The PDK used here is IHP SG13G2 with a modified .lib file: the timing, capacitance and power values were changed, while the .lef, .gds and wire RC files are unchanged. All results below are for the modified .lib, and differ from what the original PDK gives.

$ cat config.mk
export PLATFORM = ihp-sg13g2
export DESIGN_NAME = pfd_lockdet
export DESIGN_NICKNAME = d
export VERILOG_FILES = /design/src/rtl/pfd_lockdet.sv
export SDC_FILE = /design/constraint.sdc
export NUM_CORES = 1
export LEC_CHECK = 0
export ABC_CLOCK_PERIOD_IN_PS = 2300
export BUFFER_PORTS_ARGS = -buffer_cell sg13g2_buf_1
export CAP_MARGIN = 20
export CORE_MARGIN = 25
export CORE_UTILIZATION = 61
export CTS_CLUSTER_DIAMETER = 200
export DETAILED_ROUTE_END_ITERATION = 16
export HOLD_SLACK_MARGIN = 0.12
export LIB_FILES = /design/modified/sg13g2_stdcell_typ_1p20V_25C.lib
export PLACE_DENSITY = 0.85
export SLEW_MARGIN = 0
export SYNTH_ARGS = -nofsm -noshare
export SYNTH_HDL_FRONTEND = slang
export SYNTH_SLANG_ARGS = --single-unit
export TNS_END_PERCENT = 100
$ cat constraint.sdc
create_clock -name clk -period 2.3 [get_ports clk]
set_input_delay 0 -clock clk [delete_from_list [all_inputs] [get_ports clk]]
set_output_delay 0 -clock clk [all_outputs]
set_load 0.02 [all_outputs]
$ cat src/rtl/pfd_lockdet.sv
// pfd_lockdet: oversampled phase-frequency detector with overlap pulse,
// signed phase error, cycle-slip flag and optional lock detector (PFD_LOCK_DET_EN).
module pfd_lockdet #(
    parameter int CNT_W      = 8,
    parameter int MIN_PULSE  = 2,
    parameter int LOCK_TOL   = 2,
    parameter int LOCK_CNT   = 16,
    parameter int UNLOCK_CNT = 4
) (
    input  logic               clk,
    input  logic               rst,
    input  logic               en,
    input  logic               ref_in,
    input  logic               fb_in,
    output logic               up,
    output logic               down,
    output logic signed [CNT_W:0] phase_err,
    output logic               err_valid,
    output logic               cycle_slip,
    output logic               locked
);

    localparam int OVL_W = $clog2(MIN_PULSE + 1);
    localparam logic [CNT_W-1:0] CNT_MAX = '1;

    typedef enum logic [1:0] {S_IDLE, S_UP, S_DN, S_OVL} state_t;

    logic r_ref_s1, r_ref_s2, r_ref_d;
    logic r_fb_s1, r_fb_s2, r_fb_d;
    state_t r_state, w_nxt;
    logic [CNT_W-1:0] r_cnt, w_cnt_nxt, w_cnt_inc;
    logic [OVL_W-1:0] r_ovl, w_ovl_nxt;
    logic r_pend_ref, r_pend_fb, w_pr_nxt, w_pf_nxt;
    logic r_up, r_down, r_err_v, r_slip;
    logic signed [CNT_W:0] r_err, w_err, w_mag;
    logic w_err_v, w_slip, w_up, w_down;
    logic w_ref_e, w_fb_e, w_open_r, w_open_f;

    assign w_ref_e   = r_ref_s2 & ~r_ref_d;
    assign w_fb_e    = r_fb_s2 & ~r_fb_d;
    assign w_mag     = $signed({1'b0, r_cnt});
    assign w_cnt_inc = (r_cnt == CNT_MAX) ? r_cnt : r_cnt + CNT_W'(1);

    // Two-flop synchronisers plus delay flop for rising-edge detect
    always_ff @(posedge clk) begin
        if (rst) begin
            r_ref_s1 <= 1'b0;
            r_ref_s2 <= 1'b0;
            r_ref_d  <= 1'b0;
            r_fb_s1  <= 1'b0;
            r_fb_s2  <= 1'b0;
            r_fb_d   <= 1'b0;
        end else begin
            r_ref_s1 <= ref_in;
            r_ref_s2 <= r_ref_s1;
            r_ref_d  <= r_ref_s2;
            r_fb_s1  <= fb_in;
            r_fb_s2  <= r_fb_s1;
            r_fb_d   <= r_fb_s2;
        end
    end

    // State register with pulse/overlap counters and pending edges
    always_ff @(posedge clk) begin
        if (rst) begin
            r_state    <= S_IDLE;
            r_cnt      <= '0;
            r_ovl      <= '0;
            r_pend_ref <= 1'b0;
            r_pend_fb  <= 1'b0;
        end else begin
            r_state    <= w_nxt;
            r_cnt      <= w_cnt_nxt;
            r_ovl      <= w_ovl_nxt;
            r_pend_ref <= w_pr_nxt;
            r_pend_fb  <= w_pf_nxt;
        end
    end

    // Next-state logic; an OVL exit reuses the IDLE opening decision
    always_comb begin
        w_nxt     = r_state;
        w_cnt_nxt = r_cnt;
        w_ovl_nxt = r_ovl;
        w_pr_nxt  = r_pend_ref;
        w_pf_nxt  = r_pend_fb;
        w_err     = r_err;
        w_err_v   = 1'b0;
        w_slip    = 1'b0;
        w_open_r  = 1'b0;
        w_open_f  = 1'b0;
        if (!en) begin
            w_nxt    = S_IDLE;
            w_pr_nxt = 1'b0;
            w_pf_nxt = 1'b0;
        end else begin
            unique case (r_state)
                S_IDLE: begin
                    w_open_r = w_ref_e;
                    w_open_f = w_fb_e;
                end
                S_UP: begin
                    w_cnt_nxt = w_cnt_inc;
                    w_slip    = w_ref_e;
                    if (w_fb_e) begin
                        w_nxt   = S_IDLE;
                        w_err   = w_mag;
                        w_err_v = 1'b1;
                    end
                end
                S_DN: begin
                    w_cnt_nxt = w_cnt_inc;
                    w_slip    = w_fb_e;
                    if (w_ref_e) begin
                        w_nxt   = S_IDLE;
                        w_err   = -w_mag;
                        w_err_v = 1'b1;
                    end
                end
                S_OVL: begin
                    if (r_ovl == OVL_W'(1)) begin
                        w_nxt    = S_IDLE;
                        w_open_r = r_pend_ref | w_ref_e;
                        w_open_f = r_pend_fb | w_fb_e;
                        w_pr_nxt = 1'b0;
                        w_pf_nxt = 1'b0;
                    end else begin
                        w_ovl_nxt = r_ovl - OVL_W'(1);
                        w_pr_nxt  = r_pend_ref | w_ref_e;
                        w_pf_nxt  = r_pend_fb | w_fb_e;
                    end
                end
            endcase
            if (w_open_r && w_open_f) begin
                w_nxt     = S_OVL;
                w_ovl_nxt = OVL_W'(MIN_PULSE);
                w_err     = '0;
                w_err_v   = 1'b1;
            end else if (w_open_r) begin
                w_nxt     = S_UP;
                w_cnt_nxt = CNT_W'(1);
            end else if (w_open_f) begin
                w_nxt     = S_DN;
                w_cnt_nxt = CNT_W'(1);
            end
        end
    end

    // Output decode of the upcoming state
    always_comb begin
        w_up   = (w_nxt == S_UP) || (w_nxt == S_OVL);
        w_down = (w_nxt == S_DN) || (w_nxt == S_OVL);
    end

    // Registered outputs so up/down change with the state
    always_ff @(posedge clk) begin
        if (rst) begin
            r_up    <= 1'b0;
            r_down  <= 1'b0;
            r_err   <= '0;
            r_err_v <= 1'b0;
            r_slip  <= 1'b0;
        end else begin
            r_up    <= w_up;
            r_down  <= w_down;
            r_err   <= w_err;
            r_err_v <= w_err_v;
            r_slip  <= w_slip;
        end
    end

    assign up         = r_up;
    assign down       = r_down;
    assign phase_err  = r_err;
    assign err_valid  = r_err_v;
    assign cycle_slip = r_slip;

`ifdef PFD_LOCK_DET_EN
    localparam int GW = $clog2(LOCK_CNT + 1);
    localparam int BW = $clog2(UNLOCK_CNT + 1);

    logic [GW-1:0] r_good;
    logic [BW-1:0] r_bad;
    logic r_locked;
    logic [CNT_W:0] w_abs;
    logic w_in_tol;

    assign w_abs    = w_err[CNT_W] ? $unsigned(-w_err) : $unsigned(w_err);
    assign w_in_tol = w_abs <= (CNT_W + 1)'(LOCK_TOL);

    // Lock detector, updated alongside the err_valid/cycle_slip strobes
    always_ff @(posedge clk) begin
        if (rst || !en) begin
            r_good   <= '0;
            r_bad    <= '0;
            r_locked <= 1'b0;
        end else begin
            if (w_err_v) begin
                if (w_in_tol) begin
                    r_bad <= '0;
                    if (r_good != GW'(LOCK_CNT))
                        r_good <= r_good + GW'(1);
                    if (r_good >= GW'(LOCK_CNT - 1))
                        r_locked <= 1'b1;
                end else begin
                    r_good <= '0;
                    if (r_bad != BW'(UNLOCK_CNT))
                        r_bad <= r_bad + BW'(1);
                    if (r_bad >= BW'(UNLOCK_CNT - 1))
                        r_locked <= 1'b0;
                end
            end
            if (w_slip) begin
                r_locked <= 1'b0;
                r_good   <= '0;
            end
        end
    end

    assign locked = r_locked;
`else
    logic w_lock_unused;
    assign w_lock_unused = (LOCK_TOL + LOCK_CNT + UNLOCK_CNT) != 0;
    assign locked = 1'b0;
`endif

endmodule

$ cat ihp-sg13g2_excerpts/config.mk
# Excerpt of ihp-sg13g2/config.mk
# A value set with ?= is a default, which the design's own settings replace.
export DONT_USE_CELLS += \
sg13g2_lgcp_1 \
sg13g2_sighold \
sg13g2_slgcp_1 \
sg13g2_dfrbp_2
export CORE_MARGIN ?= 17.5
export PLACE_DENSITY ?= 0.65
export MIN_ROUTING_LAYER    ?= Metal2
export MAX_ROUTING_LAYER    ?= Metal5
$ cat ihp-sg13g2_excerpts/tech.lef
# Excerpt of ihp-sg13g2/lef/sg13g2_tech.lef
LAYER Metal2
  TYPE ROUTING ;
  DIRECTION VERTICAL ;
  PITCH 0.48 ;
  WIDTH 0.20 ;
END Metal2
LAYER Metal3
  TYPE ROUTING ;
  DIRECTION HORIZONTAL ;
  PITCH 0.42 ;
  WIDTH 0.20 ;
END Metal3
LAYER Metal4
  TYPE ROUTING ;
  DIRECTION VERTICAL ;
  PITCH 0.48 ;
  WIDTH 0.20 ;
END Metal4
LAYER Metal5
  TYPE ROUTING ;
  DIRECTION HORIZONTAL ;
  PITCH 0.42 ;
  WIDTH 0.20 ;
END Metal5
# Excerpt of ihp-sg13g2/lef/sg13g2_stdcell.lef
SITE CoreSite
  CLASS CORE ;
  SIZE 0.48 BY 3.78 ;
END CoreSite
$ cat ihp-sg13g2_excerpts/setRC.tcl
# Excerpt of ihp-sg13g2/setRC.tcl
# kohm/um and pF/um, for estimates until the routed wires are extracted.
set_layer_rc -layer Metal2 -resistance 2.53519E-03 -capacitance 1.69121E-04
set_layer_rc -layer Metal3 -resistance 1.54329E-03 -capacitance 1.82832E-04
set_layer_rc -layer Metal4 -resistance 6.31424E-04 -capacitance 1.66454E-04
set_layer_rc -layer Metal5 -resistance 6.84051E-04 -capacitance 8.57431E-05
set_wire_rc -signal -resistance 2.07259E-03 -capacitance 1.73072E-04
set_wire_rc -clock -resistance 2.48603E-03 -capacitance 1.44812E-04
$ cat ihp-sg13g2_excerpts/modified/cells.lib
/* Modified .lib (not the original IHP SG13G2 values) */
/* Excerpt of the modified library that the flow read. It holds, for a selection of cell families,
   the type with the most total area after synthesis (run 1). Some cells of the worst setup path
   after synthesis (run 1) are included. Some of that path's arcs have their delay table, with only
   the index points near the path's slews and loads. Where several tables fit an arc's edges, the
   slowest sets its delay; tables that set no delay on this path are left out. Further tables are
   examples, with their first few index points only. Everything else is left out. */
/* /design/modified/sg13g2_stdcell_typ_1p20V_25C.lib (modified) */
library (sg13g2_stdcell_typ_1p20V_25C) {
  delay_model : table_lookup;
  capacitive_load_unit (1,pf);
  leakage_power_unit : "1pW";
  time_unit : "1ns";
  voltage_unit : "1V";
  input_threshold_pct_fall : 50;
  input_threshold_pct_rise : 50;
  nom_voltage : 1.2;
  output_threshold_pct_fall : 50;
  output_threshold_pct_rise : 50;
  slew_lower_threshold_pct_fall : 20;
  slew_lower_threshold_pct_rise : 20;
  slew_upper_threshold_pct_fall : 80;
  slew_upper_threshold_pct_rise : 80;
  power_lut_template (POWER_7x7ds1) {
    variable_1 : input_transition_time;
    variable_2 : total_output_net_capacitance;
  }
  lu_table_template (TIMING_DELAY_7x7ds1) {
    variable_1 : input_net_transition;
    variable_2 : total_output_net_capacitance;
  }
  power_lut_template (passive_POWER_7x1ds1) {
    variable_1 : input_transition_time;
  }
  cell (sg13g2_a21oi_1) {
    area : 9.072;
    cell_leakage_power : 89.2921;
    pin (Y) {
      direction : "output";
      function : "!((A1*A2)+B1)";
      timing () {
        related_pin : "A1";
        timing_sense : negative_unate;
        timing_type : combinational;
        cell_rise (TIMING_DELAY_7x7ds1) {
          index_1 ("0.0186, 0.0966, 0.174");
          index_2 ("0.001, 0.0234");
          values ( \
            "0.0398737, 0.151898", \
            "0.0617506, 0.179488", \
            "0.0737261, 0.202684" \
          );
        }
      }
      internal_power () {
        related_pin : "B1";
        rise_power (POWER_7x7ds1) {
          index_1 ("0.0186, 0.0966, 0.174");
          index_2 ("0.001, 0.0234, 0.039");
          values ( \
            "0.00324103, 0.00388768, 0.00382803", \
            "0.00315512, 0.00352801, 0.00359743", \
            "0.00337768, 0.00341738, 0.00350338" \
          );
        }
      }
    }
    pin (A1) {
      direction : "input";
      capacitance : 0.00274267;
      rise_capacitance : 0.00271719;
      fall_capacitance : 0.00276815;
    }
    pin (A2) {
      direction : "input";
      capacitance : 0.00277504;
      rise_capacitance : 0.0028172;
      fall_capacitance : 0.00273288;
    }
    pin (B1) {
      direction : "input";
      capacitance : 0.00261924;
      rise_capacitance : 0.00268341;
      fall_capacitance : 0.00255509;
    }
  }
  cell (sg13g2_and2_1) {
    area : 9.072;
    cell_leakage_power : 122.473;
    pin (X) {
      direction : "output";
      function : "(A*B)";
    }
    pin (A) {
      direction : "input";
      capacitance : 0.00205947;
      rise_capacitance : 0.00206094;
      fall_capacitance : 0.002058;
    }
    pin (B) {
      direction : "input";
      capacitance : 0.00205426;
      rise_capacitance : 0.0020975;
      fall_capacitance : 0.00201102;
    }
  }
  cell (sg13g2_and2_2) {
    area : 10.8864;
    pin (X) {
      direction : "output";
      function : "(A*B)";
      timing () {
        related_pin : "B";
        timing_sense : positive_unate;
        timing_type : combinational;
        cell_rise (TIMING_DELAY_7x7ds1) {
          index_1 ("0.0186, 0.0966");
          index_2 ("0.001, 0.0468");
          values ( \
            "0.0872455, 0.16586", \
            "0.121186, 0.200513" \
          );
        }
      }
    }
    pin (A) {
      direction : "input";
      capacitance : 0.0020563;
      rise_capacitance : 0.00205954;
      fall_capacitance : 0.00205305;
    }
    pin (B) {
      direction : "input";
      capacitance : 0.00206811;
      rise_capacitance : 0.00211524;
      fall_capacitance : 0.00202097;
    }
  }
  cell (sg13g2_and4_1) {
    area : 14.5152;
    pin (X) {
      direction : "output";
      function : "(A*B*C*D)";
      timing () {
        related_pin : "B";
        timing_sense : positive_unate;
        timing_type : combinational;
        cell_rise (TIMING_DELAY_7x7ds1) {
          index_1 ("0.0966, 0.174, 0.3294");
          index_2 ("0.001, 0.0234, 0.039");
          values ( \
            "0.158616, 0.24295, 0.288843", \
            "0.182366, 0.268175, 0.314254", \
            "0.219258, 0.308048, 0.354482" \
          );
        }
      }
    }
    pin (A) {
      direction : "input";
      capacitance : 0.00191951;
      rise_capacitance : 0.00190868;
      fall_capacitance : 0.00193034;
    }
    pin (B) {
      direction : "input";
      capacitance : 0.00202159;
      rise_capacitance : 0.00204951;
      fall_capacitance : 0.00199366;
    }
    pin (C) {
      direction : "input";
      capacitance : 0.00201786;
      rise_capacitance : 0.00205333;
      fall_capacitance : 0.0019824;
    }
    pin (D) {
      direction : "input";
      capacitance : 0.00202431;
      rise_capacitance : 0.00206742;
      fall_capacitance : 0.0019812;
    }
  }
  cell (sg13g2_buf_1) {
    area : 7.2576;
    cell_leakage_power : 113.627;
    pin (X) {
      direction : "output";
      function : "A";
      timing () {
        related_pin : "A";
        timing_sense : positive_unate;
        timing_type : combinational;
        cell_rise (TIMING_DELAY_7x7ds1) {
          index_1 ("0.0186, 0.0966");
          index_2 ("0.001, 0.0234, 0.039");
          values ( \
            "0.0367787, 0.0853331, 0.117579", \
            "0.061401, 0.110429, 0.142727" \
          );
        }
      }
    }
    pin (A) {
      direction : "input";
      capacitance : 0.00224076;
      rise_capacitance : 0.0022698;
      fall_capacitance : 0.00221171;
    }
  }
  cell (sg13g2_dfrbpq_1) {
    area : 48.9888;
    cell_leakage_power : 311.415;
    pin (Q) {
      direction : "output";
      function : "IQ";
      timing () {
        related_pin : "CLK";
        timing_sense : non_unate;
        timing_type : rising_edge;
        cell_rise (TIMING_DELAY_7x7ds1) {
          index_1 ("0.0186, 0.0966");
          index_2 ("0.039, 0.0648, 0.108");
          values ( \
            "0.241034, 0.306435, 0.415218", \
            "0.275852, 0.340928, 0.449783" \
          );
        }
      }
    }
    pin (CLK) {
      direction : "input";
      capacitance : 0.00213265;
      rise_capacitance : 0.0022864;
      fall_capacitance : 0.00195328;
      internal_power () {
        rise_power (passive_POWER_7x1ds1) {
          index_1 ("0.0186, 0.0966");
          values ( \
            "0.0202156, 0.0195087" \
          );
        }
      }
    }
    pin (D) {
      direction : "input";
      capacitance : 0.00109311;
      rise_capacitance : 0.00108534;
      fall_capacitance : 0.00110088;
    }
    pin (RESET_B) {
      direction : "input";
      capacitance : 0.00391673;
      rise_capacitance : 0.00392437;
      fall_capacitance : 0.00391035;
    }
    ff (IQ,IQN) {
      clear : "RESET_B'";
      clocked_on : "CLK";
      next_state : "D";
    }
  }
  cell (sg13g2_inv_1) {
    area : 5.4432;
    cell_leakage_power : 44.1022;
    pin (Y) {
      direction : "output";
      function : "!(A)";
      timing () {
        related_pin : "A";
        timing_sense : negative_unate;
        timing_type : combinational;
        cell_rise (TIMING_DELAY_7x7ds1) {
          index_1 ("0.0186, 0.0966");
          index_2 ("0.001, 0.0234");
          values ( \
            "0.0168631, 0.0696155", \
            "0.0326634, 0.104451" \
          );
        }
      }
    }
    pin (A) {
      direction : "input";
      capacitance : 0.00246601;
      rise_capacitance : 0.00251051;
      fall_capacitance : 0.00242151;
    }
  }
  cell (sg13g2_mux2_1) {
    area : 18.144;
    cell_leakage_power : 288.217;
    pin (X) {
      direction : "output";
      function : "(!S*A0)+(S*A1)";
      timing () {
        related_pin : "A0";
        timing_sense : positive_unate;
        timing_type : combinational;
        cell_rise (TIMING_DELAY_7x7ds1) {
          index_1 ("0.0186, 0.0966");
          index_2 ("0.001, 0.0234, 0.039");
          values ( \
            "0.0715415, 0.135491, 0.175688", \
            "0.103701, 0.167952, 0.208236" \
          );
        }
      }
    }
    pin (A0) {
      direction : "input";
      capacitance : 0.00233566;
      rise_capacitance : 0.00237133;
      fall_capacitance : 0.00229999;
    }
    pin (A1) {
      direction : "input";
      capacitance : 0.00242307;
      rise_capacitance : 0.0024586;
      fall_capacitance : 0.00238755;
    }
    pin (S) {
      direction : "input";
      capacitance : 0.00424226;
      rise_capacitance : 0.00428114;
      fall_capacitance : 0.00420339;
    }
  }
  cell (sg13g2_nand3_1) {
    area : 9.072;
    cell_leakage_power : 82.8256;
    pin (Y) {
      direction : "output";
      function : "!(A*B*C)";
    }
    pin (A) {
      direction : "input";
      capacitance : 0.00293737;
      rise_capacitance : 0.00297405;
      fall_capacitance : 0.00290068;
    }
    pin (B) {
      direction : "input";
      capacitance : 0.00306968;
      rise_capacitance : 0.00317721;
      fall_capacitance : 0.00296215;
    }
    pin (C) {
      direction : "input";
      capacitance : 0.00303875;
      rise_capacitance : 0.00316226;
      fall_capacitance : 0.00291525;
    }
  }
  cell (sg13g2_nand4_1) {
    area : 10.8864;
    pin (Y) {
      direction : "output";
      function : "!(A*B*C*D)";
      timing () {
        related_pin : "D";
        timing_sense : negative_unate;
        timing_type : combinational;
        cell_fall (TIMING_DELAY_7x7ds1) {
          index_1 ("0.0186, 0.0966");
          index_2 ("0.001, 0.0234, 0.039");
          values ( \
            "0.0962293, 0.302632, 0.444789", \
            "0.126201, 0.336383, 0.478958" \
          );
        }
      }
    }
    pin (A) {
      direction : "input";
      capacitance : 0.00292845;
      rise_capacitance : 0.00296052;
      fall_capacitance : 0.00289637;
    }
    pin (B) {
      direction : "input";
      capacitance : 0.00307055;
      rise_capacitance : 0.00316912;
      fall_capacitance : 0.00297196;
    }
    pin (C) {
      direction : "input";
      capacitance : 0.00308965;
      rise_capacitance : 0.00320119;
      fall_capacitance : 0.00297811;
    }
    pin (D) {
      direction : "input";
      capacitance : 0.00305933;
      rise_capacitance : 0.0031837;
      fall_capacitance : 0.00293497;
    }
  }
  cell (sg13g2_nor2_1) {
    area : 7.2576;
    cell_leakage_power : 53.9003;
    pin (Y) {
      direction : "output";
      function : "!(A+B)";
      timing () {
        related_pin : "B";
        timing_sense : negative_unate;
        timing_type : combinational;
        cell_fall (TIMING_DELAY_7x7ds1) {
          index_1 ("0.0186, 0.0966");
          index_2 ("0.001, 0.0234");
          values ( \
            "0.0168928, 0.0567803", \
            "0.0332613, 0.0922314" \
          );
        }
      }
      internal_power () {
        related_pin : "B";
        rise_power (POWER_7x7ds1) {
          index_1 ("0.0186, 0.0966");
          index_2 ("0.001, 0.0234");
          values ( \
            "0.00324202, 0.0038484", \
            "0.00312094, 0.00348078" \
          );
        }
      }
    }
    pin (A) {
      direction : "input";
      capacitance : 0.00264539;
      rise_capacitance : 0.0026206;
      fall_capacitance : 0.00267019;
    }
    pin (B) {
      direction : "input";
      capacitance : 0.00253958;
      rise_capacitance : 0.00260371;
      fall_capacitance : 0.00247545;
    }
  }
  cell (sg13g2_o21ai_1) {
    area : 9.072;
    cell_leakage_power : 97.5128;
    pin (Y) {
      direction : "output";
      function : "!((A1+A2)*B1)";
      timing () {
        related_pin : "B1";
        timing_sense : negative_unate;
        timing_type : combinational;
        when : "(!A1 * A2)";
        cell_rise (TIMING_DELAY_7x7ds1) {
          index_1 ("0.0186, 0.0966");
          index_2 ("0.001, 0.0234, 0.039");
          values ( \
            "0.0204448, 0.0810131, 0.121798", \
            "0.0389938, 0.11486, 0.156531" \
          );
        }
      }
    }
    pin (A1) {
      direction : "input";
      capacitance : 0.00337155;
      rise_capacitance : 0.00346418;
      fall_capacitance : 0.00327892;
    }
    pin (A2) {
      direction : "input";
      capacitance : 0.0033406;
      rise_capacitance : 0.00352754;
      fall_capacitance : 0.00315366;
    }
    pin (B1) {
      direction : "input";
      capacitance : 0.00320963;
      rise_capacitance : 0.00329962;
      fall_capacitance : 0.00311964;
    }
  }
  cell (sg13g2_or4_1) {
    area : 14.5152;
    cell_leakage_power : 143.966;
    pin (X) {
      direction : "output";
      function : "(A+B+C+D)";
      timing () {
        related_pin : "A";
        timing_sense : positive_unate;
        timing_type : combinational;
        cell_rise (TIMING_DELAY_7x7ds1) {
          index_1 ("0.0186, 0.0966, 0.174");
          index_2 ("0.001, 0.0234");
          values ( \
            "0.0439075, 0.0891742", \
            "0.0719095, 0.117077", \
            "0.0912594, 0.137229" \
          );
        }
      }
    }
    pin (A) {
      direction : "input";
      capacitance : 0.00222555;
      rise_capacitance : 0.00223688;
      fall_capacitance : 0.00221422;
    }
    pin (B) {
      direction : "input";
      capacitance : 0.00214755;
      rise_capacitance : 0.00217774;
      fall_capacitance : 0.00211737;
    }
    pin (C) {
      direction : "input";
      capacitance : 0.00211938;
      rise_capacitance : 0.00216322;
      fall_capacitance : 0.00207554;
    }
    pin (D) {
      direction : "input";
      capacitance : 0.00204877;
      rise_capacitance : 0.00213845;
      fall_capacitance : 0.00195909;
    }
  }
  cell (sg13g2_tiehi) {
    area : 7.2576;
    cell_leakage_power : 59.8081;
    pin (L_HI) {
      direction : "output";
      function : "1";
    }
  }
  cell (sg13g2_xnor2_1) {
    area : 14.5152;
    cell_leakage_power : 181.133;
    pin (Y) {
      direction : "output";
      function : "!(A^B)";
    }
    pin (A) {
      direction : "input";
      capacitance : 0.0053407;
      rise_capacitance : 0.00537223;
      fall_capacitance : 0.00530917;
    }
    pin (B) {
      direction : "input";
      capacitance : 0.00483389;
      rise_capacitance : 0.00485413;
      fall_capacitance : 0.00481366;
    }
  }
  cell (sg13g2_xor2_1) {
    area : 14.5152;
    pin (X) {
      direction : "output";
      function : "(A^B)";
      timing () {
        related_pin : "B";
        timing_sense : positive_unate;
        timing_type : combinational;
        when : "!A";
        cell_rise (TIMING_DELAY_7x7ds1) {
          index_1 ("0.0966, 0.174");
          index_2 ("0.001, 0.0234");
          values ( \
            "0.123164, 0.27473", \
            "0.147863, 0.299517" \
          );
        }
      }
    }
    pin (A) {
      direction : "input";
      capacitance : 0.00545801;
      rise_capacitance : 0.00552297;
      fall_capacitance : 0.00539304;
    }
    pin (B) {
      direction : "input";
      capacitance : 0.00487883;
      rise_capacitance : 0.00495593;
      fall_capacitance : 0.00480173;
    }
  }
}
Results with the modified .lib:
* After elaboration in Yosys (flattened, before gate mapping)
Index checks and enable logic that the tools add are counted. Widths: inputs -> output; s select.
Cells by class: add/subtract/negate cells 3, eq/ne operators 11, multiplexer cells 33, bitwise gates (word level) 7, reductions and logical operators 10
Operator list (number):
- $mux 8 | 5
- $mux 9 | 3
- $mux 2 | 10
- $pmux 9 s2 | 1
- $mux 1 | 9
- $neg 8->9 | 1
- $add 8x1->8 const B | 1
- $eq 2x2->1 const B | 4
- $eq 8x8->1 const B | 1
- $pmux 1 s2 | 4
- $eq 2x1->1 const B | 3
- $ne 3x3->1 const B | 2
- $pmux 2 s3 | 1
- $reduce_and 4->1 | 1
- $reduce_or 2->1 | 2
- $not 1->1 | 3
- $reduce_and 3->1 | 1
- $reduce_bool 3->1 | 1
- $and 1x1->1 | 2
- $logic_not 2->1 | 1
- $logic_or 1x1->1 | 2
- $ne 2x1->1 const B | 1
- $or 1x1->1 | 2
- $reduce_bool 2->1 | 1
- other kinds (2) | 2
Word-level totals: bits in registers 33, input port bits 5, output and inout bits 14, word-level logic and storage cells 80

* Logic depth before layout (Yosys ltp)
Gate-level depths: netlist (run 1).
word-level depth 12, depth in mapped cells 8, gate-level depth less buffers 6

* Least setup slack after synthesis (run 1)
Ideal clock, no wire load.
kind reg-to-reg, start point register up (netlist name), end point register r_cnt[6], arrival time 1.031 ns, data required time 2.194 ns, setup slack 1.162 ns, cell stages (with the launch flop) 7, path buffers 0, period minus slack after synthesis 1.138 ns, cells stage by stage dfrbpq_1 > xor2_1 > and4_1 > and2_2 > nand4_1 > o21ai_1 > nor2_1
RTL lines:
- to (signal assigned) | line 73 | r_cnt <= w_cnt_nxt;
- to (decl) | line 31 | logic [CNT_W-1:0] r_cnt, w_cnt_nxt, w_cnt_inc;

* Final worst setup path (run 1)
start point register r_state[1], end point register r_ovl[1]
Between the ends: word-level cells in the longest chain between the ends 6, elaborated cells between the ends (all ways) 11, classes of those cells 2 x eq/ne; 5 x mux; 4 x reduce/logical
Ends and longest elaborated chain:
- from (decl) | line 30 | state_t r_state, w_nxt;
- from (signal assigned) | line 72 | r_state <= w_nxt;
- $eq 2x2->1 / $logic_not 2->1 (equally long branches) | line 97 | unique case (r_state)
- $pmux 1 s2 | line 97
- $mux 1 | line 92 | if (!en) begin
- $logic_and 1x1->1 | line 134 | if (w_open_r && w_open_f) begin
- $ne 2x1->1 (no line) / $reduce_bool 2->1 (equally long branches)
- $reduce_and 3->1 (no line)
- to (signal assigned) | line 74 | r_ovl <= w_ovl_nxt;
- to (decl) | line 32 | logic [OVL_W-1:0] r_ovl, w_ovl_nxt;
Parallel ways exist; a longest one is shown, timed or not. The select of a mux whose other input is x is not followed. A chain may end at the register's enable or synchronous reset.

* Cells and area after synthesis (run 1), for the excerpt's cell types
Instances and area:
- dfrbpq_1 | number 31, total area 1518.7 um^2
- nor2_1 | number 31, total area 225.0 um^2
- a21oi_1 | number 15, total area 136.1 um^2
- and2_1 | number 8, total area 72.6 um^2
- o21ai_1 | number 8, total area 72.6 um^2
- xnor2_1 | number 5, total area 72.6 um^2
- inv_1 | number 9, total area 49.0 um^2
- nand3_1 | number 5, total area 45.4 um^2
- xor2_1 | number 3, total area 43.5 um^2
- buf_1 | number 5, total area 36.3 um^2
- mux2_1 | number 2, total area 36.3 um^2
- nand4_1 | number 3, total area 32.7 um^2
- and4_1 | number 1, total area 14.5 um^2
- or4_1 | number 1, total area 14.5 um^2
- and2_2 | number 1, total area 10.9 um^2
- tiehi | number 1, total area 7.3 um^2
- other types (14) | number 54, total area 551.2 um^2
- total | number 183, total area 2938.9 um^2

* Cell delays on the worst setup path before layout (run 1)
Ideal clock, no wire load.
Launch: kind reg-to-reg, launch clock arrival 0.0000 ns
Arc by arc:
- dfrbpq_1 | arc CLK->Q, transitions rise->rise, input slew 0.0000 ns, output load 0.0446 pF, arc delay 0.2468 ns, arrival at the output 0.2468 ns
- xor2_1 | arc B->X, transitions rise->rise, input slew 0.1710 ns, output load 0.0160 pF, arc delay 0.2486 ns, arrival at the output 0.4955 ns
- and4_1 | arc B->X, transitions rise->rise, input slew 0.1856 ns, output load 0.0089 pF, arc delay 0.2156 ns, arrival at the output 0.7111 ns
- and2_2 | arc B->X, transitions rise->rise, input slew 0.0644 ns, output load 0.0121 pF, arc delay 0.1264 ns, arrival at the output 0.8375 ns
- nand4_1 | arc D->Y, transitions rise->fall, input slew 0.0454 ns, output load 0.0031 pF, arc delay 0.1262 ns, arrival at the output 0.9637 ns
- o21ai_1 | arc B1->Y, transitions fall->rise, input slew 0.0944 ns, output load 0.0026 pF, arc delay 0.0439 ns, arrival at the output 1.0076 ns
- nor2_1 | arc B->Y, transitions rise->fall, input slew 0.0511 ns, output load 0.0011 pF, arc delay 0.0239 ns, arrival at the output 1.0315 ns
At the end point: arrival time 1.0315 ns, data required time 2.1935 ns, setup slack 1.1620 ns

Results with the modified .lib:
==> metrics.yaml, run 1 <==
timing.final.max_slew_violations: 0
grtUsageTotal_pct: 5.51
required_ps: 2340
cpPeakStageDelay_ps: 250
cts_setup_buffers: 0
dr.pass1.iters: 4
final-hold-violation-count: 0
dieArea_mm2: 0.0143
taps: 0
timing_worst_slew_pin_value_ps: 235
cp_top_family: "simple AND/OR/NAND/NOR gates"
post-route-drc-count: 0
hold_path.class: "flop to flop"
fin_skew_ps: 8.77
cts_root_buffer: "buf_2"
use_metal4_pct: 0.231
clock_sink_count: 31
drive_above_1_share_pct: 4.88
use_metal2_pct: 13.7
insertion_delay_ps: 170
rsz0062_at_grt: "no"
cts-htree-levels: 3
area_growth_pct: 17.4
boundaryPins: 19
ctsHoldBuffers: 6
reg2reg_depth: 7
drv_fanout: 0
clkSlewWorstSetupHoldPaths_ps: 30
fin_area_mm2: 0.00345
dp_hpwl_mm: 3.97
num-nets-final: 252
startpoint_type: "flop"
regToRegSetupSlack_ps: 1090
critPathCaptureType: "flop"
path_max_fanout: 8
cts_resized: 0
path_buf_inv: 1
avgSynthCellArea_um2: 16.1
die_x_um: 119
rows: 17
leakage_nw: 67.3
gr-max-usage-layer: "Metal2"
worst-path-stages: 7
holdPathStages: 1
drt_iter0_drc: 165
yosys_most_used_dff: "dfrbpq_1"
fin_crit_ps: 1210
cts_inserted_buffers: 9
gr-total-overflow: 0
max_freq_mhz: 824
largest_register_ffs: 9
endpoint: "r_ovl[1]"
grt_pass1_wl_mm: 8.49
gp_congestion: 0.497
arrival_ps: 1250
core_area_mm2: 0.00441
max_slew_margin_pct: 90.6
wire_per_inst_um: 21.3
grt_pass1_vias: 1446
crit_path_top_delay_cell: "nand4_1"
setup_viol: 0
min_period_over_period_pct: 52.7
ys_seq_elements: 31
r2r_start: "r_state[1]"
startpoint: "r_state[1]"
die_h_um: 119
clockBufferDepth: 2
viasPerCell: 5.84
r2r_end: "r_ovl[1]"
ys_seq_area_share_pct: 51.7
worst-setup-path-type: "flop to flop"
synth_area_mm2: 0.00294
antenna_found_initial: 0
maxCapViolCount: 0
drt-total-wl_mm: 5.25
port-buffer-count: 17
initial_core_util_pct: 66.6
setup-tns-final_ps: 0
power_density_mw_per_mm2: 478
ys_types: 30
yosys_warnings: 1
antenna_left: 0
route.vias.total: 1436
grt_start_max_net_pins: 9
grtUsagemetal3_pct: 8.68
outcome: "completed"
cts_tree: "built"
post_dp_cell_area_mm2: 0.00326
vdd_drop_max_v: 0.00464
netlist_instances: 183
path_cells: "buf_1, nor2_1, nand2_1, a22oi_1, nand4_1, a21o_1, a221oi_1"
antenna_cells: 0
==> cell families (layout without fill, tap and decap cells) <==
logic type / count (synthesis) / count (layout) / synth area share, %
simple gates: 87 / 87 / 26.0
compound gates: 38 / 38 / 13.0
flops: 31 / 31 / 51.7
buf+inv: 15 / 48 / 3.70
xor+xnor: 8 / 8 / 3.95
other cells: 2 / 32 / 0.494
mux: 2 / 2 / 1.23
==> how the worst min path moves through the flow <==
stage	slack, ps	startpoint	endpoint
after CTS	220	r_ref_s1	r_ref_s2
after floorplan	70	fb_in	r_fb_s1
after detailed placement	120	fb_in	r_fb_s1
final	220	r_ref_s1	r_ref_s2
after global placement	110	ref_in	r_ref_s1
after global routing	230	r_ref_s1	r_ref_s2
==> cells in the mapped netlist (all sizes together), types with 3 or more instances <==
cell,number,area (µm²)
nand2,4,29.0
buf,6,59.9
and2,9,83.5
nor2b,16,149
a21o,3,38.1
inv,9,49.0
a22oi,11,119
nand3,5,45.4
o21ai,8,72.6
xor2,3,43.5
nand4,3,32.7
xnor2,5,72.6
nand2b,4,36.3
a21oi,15,136
nor3,7,63.5
nor2,31,225
dfrbpq,31,1520
==> final cells by class <==
cell class / count / area, µm²
fillers: 196 / 960
inverters: 9 / 49.0
tie cells: 32 / 232
clock buffers: 10 / 88.9
flip-flops and latches: 31 / 1520
multi-input cells: 135 / 1300
repair buffers: 29 / 265
==> cells in the final DEF (no fill, tap or decap), types with 2 or more instances in the layout <==
cell type / count
nor2_1: 31
dfrbpq_1: 31
tiehi: 31
buf_1: 24
nor2b_1: 15
a21oi_1: 15
a22oi_1: 11
inv_1: 9
buf_2: 9
and2_1: 8
o21ai_1: 8
nor3_1: 7
dlygate4sd3_1: 6
nand3_1: 5
xnor2_1: 5
nand2_1: 4
nand2b_1: 4
xor2_1: 3
a21o_1: 3
nand4_1: 3
mux2_1: 2
nor4_1: 2
nand3b_1: 2
==> through the flow <==
stage	std cells	hold slack [ps]	util, %	power (mW)	setup slack (ps)
5_1_grt	246	230	78.2	1.68	968
3_3_place_gp	230	115	74.0	1.40	1190
3_5_place_dp	230	115	74.0	1.40	1130
2_1_floorplan	213	72.7	-	1.39	1160
4_1_cts	246	223	78.2	1.65	1100
6_report	246	223	78.2	1.65	1090
==> worst register-to-register path: stages, from the launching register on <==
cell and delay, ps:
dfrbpq_1 180, buf_1 100, nor2_1 110, nand2_1 90
a22oi_1 90, nand4_1 250, a21o_1 150, a221oi_1 110
==> layer usage <==
metal / part of all wire (%) / up-vias / wire (µm)
Metal4: 5.9 / 2 / 312
Metal1: - / 739 / -
Metal2: 49 / 634 / 2590
Metal5: 0.019 / - / 1
Metal3: 45 / 61 / 2350
==> power breakdown <==
group          switching, mW  internal, mW
combinational         0.0249        0.0273
clock                  0.104         0.147
sequential           0.00161          1.35
total                  0.130          1.52
Power figures use the tool's default switching activity.
==> run 2: changes to the inputs <==
--- a/config.mk
+++ b/config.mk
@@ -5,16 +5,17 @@
 export SDC_FILE = /design/constraint.sdc
 export NUM_CORES = 1
 export LEC_CHECK = 0
-export ABC_CLOCK_PERIOD_IN_PS = 2300
+export ABC_AREA = 1
+export ABC_CLOCK_PERIOD_IN_PS = 1100
 export BUFFER_PORTS_ARGS = -buffer_cell sg13g2_buf_1
 export CAP_MARGIN = 20
 export CORE_MARGIN = 25
-export CORE_UTILIZATION = 61
+export CORE_UTILIZATION = 53
 export CTS_CLUSTER_DIAMETER = 200
 export DETAILED_ROUTE_END_ITERATION = 16
 export HOLD_SLACK_MARGIN = 0.12
 export LIB_FILES = /design/modified/sg13g2_stdcell_typ_1p20V_25C.lib
-export PLACE_DENSITY = 0.85
+export PLACE_DENSITY = 0.78
 export SLEW_MARGIN = 0
 export SYNTH_ARGS = -nofsm -noshare
 export SYNTH_HDL_FRONTEND = slang
==> constraint.sdc (replaced) <==
create_clock -name clk -period 1.1 [get_ports clk]
set_input_delay 0 -clock clk [delete_from_list [all_inputs] [get_ports clk]]
set_output_delay 0 -clock clk [all_outputs]
set_load 0.02 [all_outputs]
Results with the modified .lib:
==> run 2 against run 1 <==
  * Routed wire length decreased by 1.8%
  * Combinational power is 61% higher
  * Core utilization shrank 14 points
  * Largest cell class unchanged
  * Highest routed layer is now Metal4
==> metrics.yaml, run 2 <==
outcome: "completed"
core_area_mm2: 0.00584  # +32%
ys_seq_elements: 31  # unchanged
critPathCaptureType: "flop"
maxCapViolCount: 0  # unchanged
fin_area_mm2: 0.00374  # +8.5%
final_common_cell: "nor2_1"
cts_tree: "built"
min_period_over_period_pct: 85.8  # +33 points
antenna_found_initial: 0  # unchanged
timing_worst_slew_pin_value_ps: 176  # -59.1 ps
cts_inserted_buffers: 9  # unchanged
drive_above_1_share_pct: 18.9  # +14 points
n_fill_cell: 317  # +62%
dp_hpwl_mm: 4.07  # +2.5%
cts_root_buffer: "buf_4"
timing.hold.ws_ps: 148  # -75.1 ps
worst-setup-path-type: "flop to flop"
setup_slack_ps: 156  # -931 ps
cts_setup_buffers: 0  # unchanged
boundaryPins: 19  # unchanged
clockBufferDepth: 2  # unchanged
fin_crit_ps: 944  # -269 ps
insertion_delay_ps: 150  # -20 ps
yosysMostFrequentCell: "nor2_1"
post-route-drc-count: 0  # unchanged
grt_pass1_wl_mm: 8.79  # +3.6%
largest_register_ffs: 9  # unchanged
p_total_mw: 3.69  # +120%
wl_metal2_mm: 2.60  # +0.62%
initial_core_util_pct: 55.2  # -11 points
netlist.area_leader.share_pct: 47.1  # -4.5 points
setup_viol: 0  # unchanged
arrival_ps: 990  # -260 ps
final_cell_mix: "nor2_1, dfrbpq_1, tiehi, buf_1, inv_1"
post_dp_cell_area_mm2: 0.00356  # +8.9%
grtUsageTotal_pct: 4.89  # -0.62 points
max_freq_mhz: 1060  # +29%
antenna_left: 0  # unchanged
startpoint_type: "flop"
route.vias.total: 1459  # +1.6%
taps: 0  # unchanged
gp_congestion: 0.481  # -3.1%
leakage_nw: 135  # +100%
hold_path.class: "input port to flop"
power_density_mw_per_mm2: 986  # +110%
wire_per_inst_um: 18.4  # -14%
port-buffer-count: 17  # unchanged
ys_types: 26  # -13%
dieArea_mm2: 0.0164  # +15%
timing.final.max_slew_violations: 0  # unchanged
die_h_um: 128  # +7.2%
die_x_um: 128  # +7.2%
area_growth_pct: 16.2
fin_skew_ps: 2.57  # -6.19 ps
drv_fanout: 0  # unchanged
clkSlewWorstSetupHoldPaths_ps: 30  # about the same
ys_seq_area_share_pct: 47.1  # -4.5 points
antenna_cells: 0  # unchanged
grt_pass1_vias: 1575  # +8.9%
gr-total-overflow: 0  # unchanged
setup-tns-final_ps: 0  # unchanged
synth_area_mm2: 0.00322  # +9.6%
required_ps: 1150  # -1190 ps
synth.area.top_cells: "dfrbpq_1, nor2_1, nor2_2"
avgSynthCellArea_um2: 14.6  # -9.2%
metal3_length_mm: 2.44  # +3.7%
final-hold-violation-count: 0  # unchanged
netlist_instances: 221  # +21%
rows: 20  # +3
dp_slack_ps: 165  # -960 ps
reg2reg_depth: 11  # +4
dr.pass1.iters: 4  # unchanged
synthTopCellsByCount: "nor2_1, dfrbpq_1, inv_1"
grt_start_max_net_pins: 9  # unchanged
yosys_warnings: 1  # unchanged
path_max_fanout: 6  # -2
clock_sink_count: 31  # unchanged
cts-htree-levels: 3  # unchanged
drt_iter0_drc: 72  # -56%
rsz0062_at_grt: "no"
drt-total-wl_mm: 5.16  # -1.8%
vdd_drop_max_v: 0.0182  # +290%
holdPathStages: 4  # +3
viasPerCell: 5.21  # -11%
num-nets-final: 286  # +13%
max_slew_margin_pct: 93.0  # +2.4 points
wl_metal4_um: 118  # -62%
yosysTopAreaCell: "dfrbpq_1"
yosys_most_used_dff: "dfrbpq_1"
-- run 2: changes by cell type in the layout (fill, tap and decap cells not counted), moves of 5 or more --
cell | previous run | this run
nor2_1 | 31 | 55
nor2_2 | 0 | 17
inv_1 | 9 | 19
buf_2 | 9 | 0
buf_4 | 0 | 9
and2_1 | 8 | 0
a22oi_1 | 11 | 4
inv_2 | 0 | 7
nor3_1 | 7 | 13
nor3_2 | 0 | 6
nand3_1 | 5 | 0
o21ai_1 | 8 | 3
-- run 2: path summary, 6_finish.rpt --
check / start / slack [ps] / to
min reg2reg: r_fb_s1 / 220 / r_fb_s2
max: r_state[1] / 160 / phase_err[0]
max reg2reg: r_state[1] / 160 / phase_err[0]
min: en / 150 / r_cnt[6]
-- run 2: area by class of cell --
cell class	count	area [µm²]	share of cell area (%)
clock buffer	10	138	3.68
multi-input combinational	155	1470	39.3
sequential	31	1520	40.6
tie	32	232	6.20
inverter	30	198	5.28
timing repair buffer	22	187	4.99
-- run 2: logic make-up after synthesis --
logic type / Yosys count / share of synthesized area (%)
AND/OR/NAND/NOR: 123 / 35.2
buffers and inverters: 33 / 6.81
flip-flops: 31 / 47.1
AO/OA/AOI/OAI: 26 / 7.71
XOR/XNOR: 6 / 2.70
other: 2 / 0.450
-- run 2: through the flow --
step | utilization (%) | cells
finish | 64.1 | 280
global route | 64.1 | 280
CTS | 64.1 | 280
detailed placement | 60.9 | 267
global placement | 60.9 | 267
floorplan | - | 251
-- run 2: worst max-delay path, stage by stage, from the launching register on --
cell,delay [ps]
dfrbpq_1,230
inv_4,40
nor2_2,80
nand2_2,80
nor2_2,40
nor2b_1,30
nor2_2,90
nor2_1,50
nor2_2,80
inv_4,40
a21oi_1,70
nor2_1,30
-- run 2: timing repair --
action	in CTS	in global routing
setup endpoints to repair	0	0
resized for setup	0	0
endpoints found under the hold margin	8	0
hold buffers	3	0
-- run 2: metal layers --
metal / GRT usage [%] / share of wire [%] / up-vias
Metal1: - / - / 809
Metal2: 11.6 / 50 / 624
Metal3: 8.29 / 47 / 26
Metal4: 0 / 2.3 / 0
Metal5: 0 / 0 / -
-- run 2: power breakdown --
part	switching (mW)	total (mW)	internal, mW
Clock	0.232	0.788	0.556
Sequential	0.00247	2.82	2.82
Combinational	0.0438	0.0842	0.0404
==> run 3: changes to the inputs <==
--- a/config.mk
+++ b/config.mk
@@ -6,16 +6,19 @@
 export NUM_CORES = 1
 export LEC_CHECK = 0
 export ABC_AREA = 1
-export ABC_CLOCK_PERIOD_IN_PS = 1100
+export ABC_CLOCK_PERIOD_IN_PS = 880
 export BUFFER_PORTS_ARGS = -buffer_cell sg13g2_buf_1
 export CAP_MARGIN = 20
+export CELL_PAD_IN_SITES_DETAIL_PLACEMENT = 0
+export CELL_PAD_IN_SITES_GLOBAL_PLACEMENT = 1
 export CORE_MARGIN = 25
-export CORE_UTILIZATION = 53
+export CORE_UTILIZATION = 46
 export CTS_CLUSTER_DIAMETER = 200
 export DETAILED_ROUTE_END_ITERATION = 16
 export HOLD_SLACK_MARGIN = 0.12
 export LIB_FILES = /design/modified/sg13g2_stdcell_typ_1p20V_25C.lib
-export PLACE_DENSITY = 0.78
+export PLACE_DENSITY_LB_ADDON = 0.1
+export REMOVE_ABC_BUFFERS = 1
 export SLEW_MARGIN = 0
 export SYNTH_ARGS = -nofsm -noshare
 export SYNTH_HDL_FRONTEND = slang
==> constraint.sdc (replaced) <==
create_clock -name clk -period 0.88 [get_ports clk]
set_input_delay 0 -clock clk [delete_from_list [all_inputs] [get_ports clk]]
set_output_delay 0 -clock clk [all_outputs]
set_load 0.02 [all_outputs]
Results with the modified .lib:
==> run 3 against run 2 <==
  * Clock skew about the same
  * First-iteration DRC count decreased by 39%
  * Combinational power increased by 44%
  * Global-route usage decreased by 0.16 points
  * Clock power increased by 26%
  * Critical endpoint is now phase_err[6]
==> metrics.yaml, run 3 (same netlist as run 2, synthesis figures left out) <==
outcome: "completed"
route.vias.total: 1616  # +11%
cts_tree: "built"
path_buf_inv: 2  # unchanged
gr-max-usage-layer: "Metal2"
regToRegSetupSlack_ps: 10  # -150 ps
rows: 21  # +5.0%
grt_start_max_net_pins: 9  # unchanged
use_metal2_pct: 11.4  # -0.23 points
use_metal4_pct: 0  # unchanged
required_ps: 930  # -220 ps
vdd_drop_max_v: 0.0103  # -43%
drt_iter0_drc: 44  # -39%
grtUsagemetal3_pct: 7.89  # -0.39 points
postLayoutCoreUtil_pct: 62.8  # -1.3 points
initial_core_util_pct: 48.9  # -6.3 points
largest_register_ffs: 9  # unchanged
wl_metal4_um: 89  # -25%
p_total_mw: 4.64  # +26%
wl_metal2_mm: 3.08  # +19%
antenna_left: 0  # unchanged
clock_sink_count: 31  # unchanged
critPathCaptureType: "flop"
r2r_start: "r_ref_s2"
cpPeakStageDelay_ps: 160  # -70 ps
dieArea_mm2: 0.0179  # +9.1%
path_cells: "inv_2, nor2_2, nand2_2, nor2b_2, nor2_2, nor2_2, nor2_2, inv_4, a21oi_1, nor2_1"
arrival_ps: 920  # -70 ps
min_period_over_period_pct: 98.9  # +13 points
holdPathStages: 5  # +1
grtUsageTotal_pct: 4.73  # -0.16 points
gp_congestion: 0.476  # -1.1%
post-route-drc-count: 0  # unchanged
timing.final.max_slew_violations: 0  # unchanged
metal3_length_mm: 2.64  # +8.3%
reg2reg_depth: 10  # -1
clkSlewWorstSetupHoldPaths_ps: 30  # about the same
boundaryPins: 19  # unchanged
rsz0062_at_grt: "yes"
viasPerCell: 5.07  # -2.8%
timing.hold.ws_ps: 149  # +0.965 ps
path_common_cell: "nor2_2"
dp_hpwl_mm: 4.49  # +10%
placedCellCount: 293  # +9.7%
final_cell_mix: "buf_1, nor2_1, tiehi, dfrbpq_1, nor2_2"
port-buffer-count: 17  # unchanged
drt-total-wl_mm: 5.82  # +13%
drv_fanout: 0  # unchanged
grt_pass1_wl_mm: 9.27  # +5.4%
area_growth_pct: 28.5
num-nets-final: 325  # +14%
taps: 0  # unchanged
final-hold-violation-count: 0  # unchanged
die_h_um: 134  # +4.5%
antenna_found_initial: 0  # unchanged
r2r_end: "phase_err[6]"
final_common_cell: "buf_1"
fin_skew_ps: 2.54  # -0.0281 ps
fin_cells: 319  # +14%
power_density_mw_per_mm2: 1120  # +14%
setup_viol: 0  # unchanged
clockBufferDepth: 2  # unchanged
dr.pass1.iters: 4  # unchanged
worst_hold_path.endpoint: "r_cnt[0]"
leakage_nw: 159  # +17%
worst-setup-path-type: "flop to flop"
wire_per_inst_um: 18.3  # -0.91%
max_slew_margin_pct: 93.8  # +0.79 points
hold_path.class: "input port to flop"
cts-htree-levels: 3  # unchanged
drive_above_1_share_pct: 25.7  # +6.8 points
core_area_mm2: 0.00659  # +13%
cp_top_family: "simple AND/OR/NAND/NOR gates"
crit_path_top_delay_cell: "dfrbpq_1"
insertion_delay_ps: 160  # about the same
timing_worst_slew_pin_value_ps: 156  # -19.8 ps
max_freq_mhz: 1150  # +8.5%
cts_root_buffer: "buf_4"
path_max_fanout: 6  # unchanged
gr-total-overflow: 0  # unchanged
die_x_um: 134  # +4.5%
startpoint_type: "flop"
cts_inserted_buffers: 9  # unchanged
maxCapViolCount: 0  # unchanged
fin_crit_ps: 870  # -73.6 ps
hp-start: "en"
antenna_cells: 0  # unchanged
grt_pass1_vias: 1647  # +4.6%
run 3: cell types whose count changed in the layout (fill, tap and decap cells not counted), sizes merged:
cell / change
buf: +39
run 3: worst max-delay path by stage:
stage / from / end / slack, ps / cells after the start
floorplan: r_state[1] / r_cnt[5] / 20 / 9
global placement: up / r_ovl[0] / -20 / 8
detailed placement: up / phase_err[3] / -40 / 9
CTS: up / phase_err[3] / 5 / 9
global route: r_state[1] / r_ovl[1] / -60 / 9
finish: r_ref_s2 / phase_err[6] / 10 / 10
run 3: layout make-up:
class                      instances  area (µm²)
sequential                        31        1530
fill                             368        2450
timing repair buffer              61         477
inverter                          30         203
tie                               32         232
multi-input combinational        155        1560
clock buffer                      10         138
run 3: worst reg2reg max path, delay by kind of cell (launching register included):
family | cells | stage delay (ps)
AND/OR/NAND/NOR | 7 | 460
flip-flops | 1 | 160
buffers and inverters | 2 | 80
AO/OA/AOI/OAI | 1 | 70
run 3: power by group:
part	switching [mW]	total (mW)	internal, mW
Sequential	0.00292	3.52	3.52
Combinational	0.0591	0.121	0.0623
Clock	0.296	0.991	0.695
run 3: per-stage QoR:
step / setup WS [ps] / cell area [µm²] / TNS (ps)
global route: -59.3 / 4140 / -606
finish: 9.86 / 4140 / 0
CTS: 4.93 / 3950 / 0
floorplan: 20.7 / 3420 / 0
detailed placement: -36.7 / 3750 / -287
global placement: -20.5 / 3750 / -36.6
run 3: what timing repair did:
action,CTS,global route
hold endpoints to repair,11,0
resized for setup,3,24
endpoints found under the setup margin,17,19
hold buffers,3,0
pin swaps,1,16
setup buffers,1,12
run 3: layer usage:
layer / up-vias / share of wire, %
Metal1: 889 / -
Metal2: 692 / 53
Metal3: 31 / 45
Metal4: 4 / 1.5
Metal5: - / 0.14
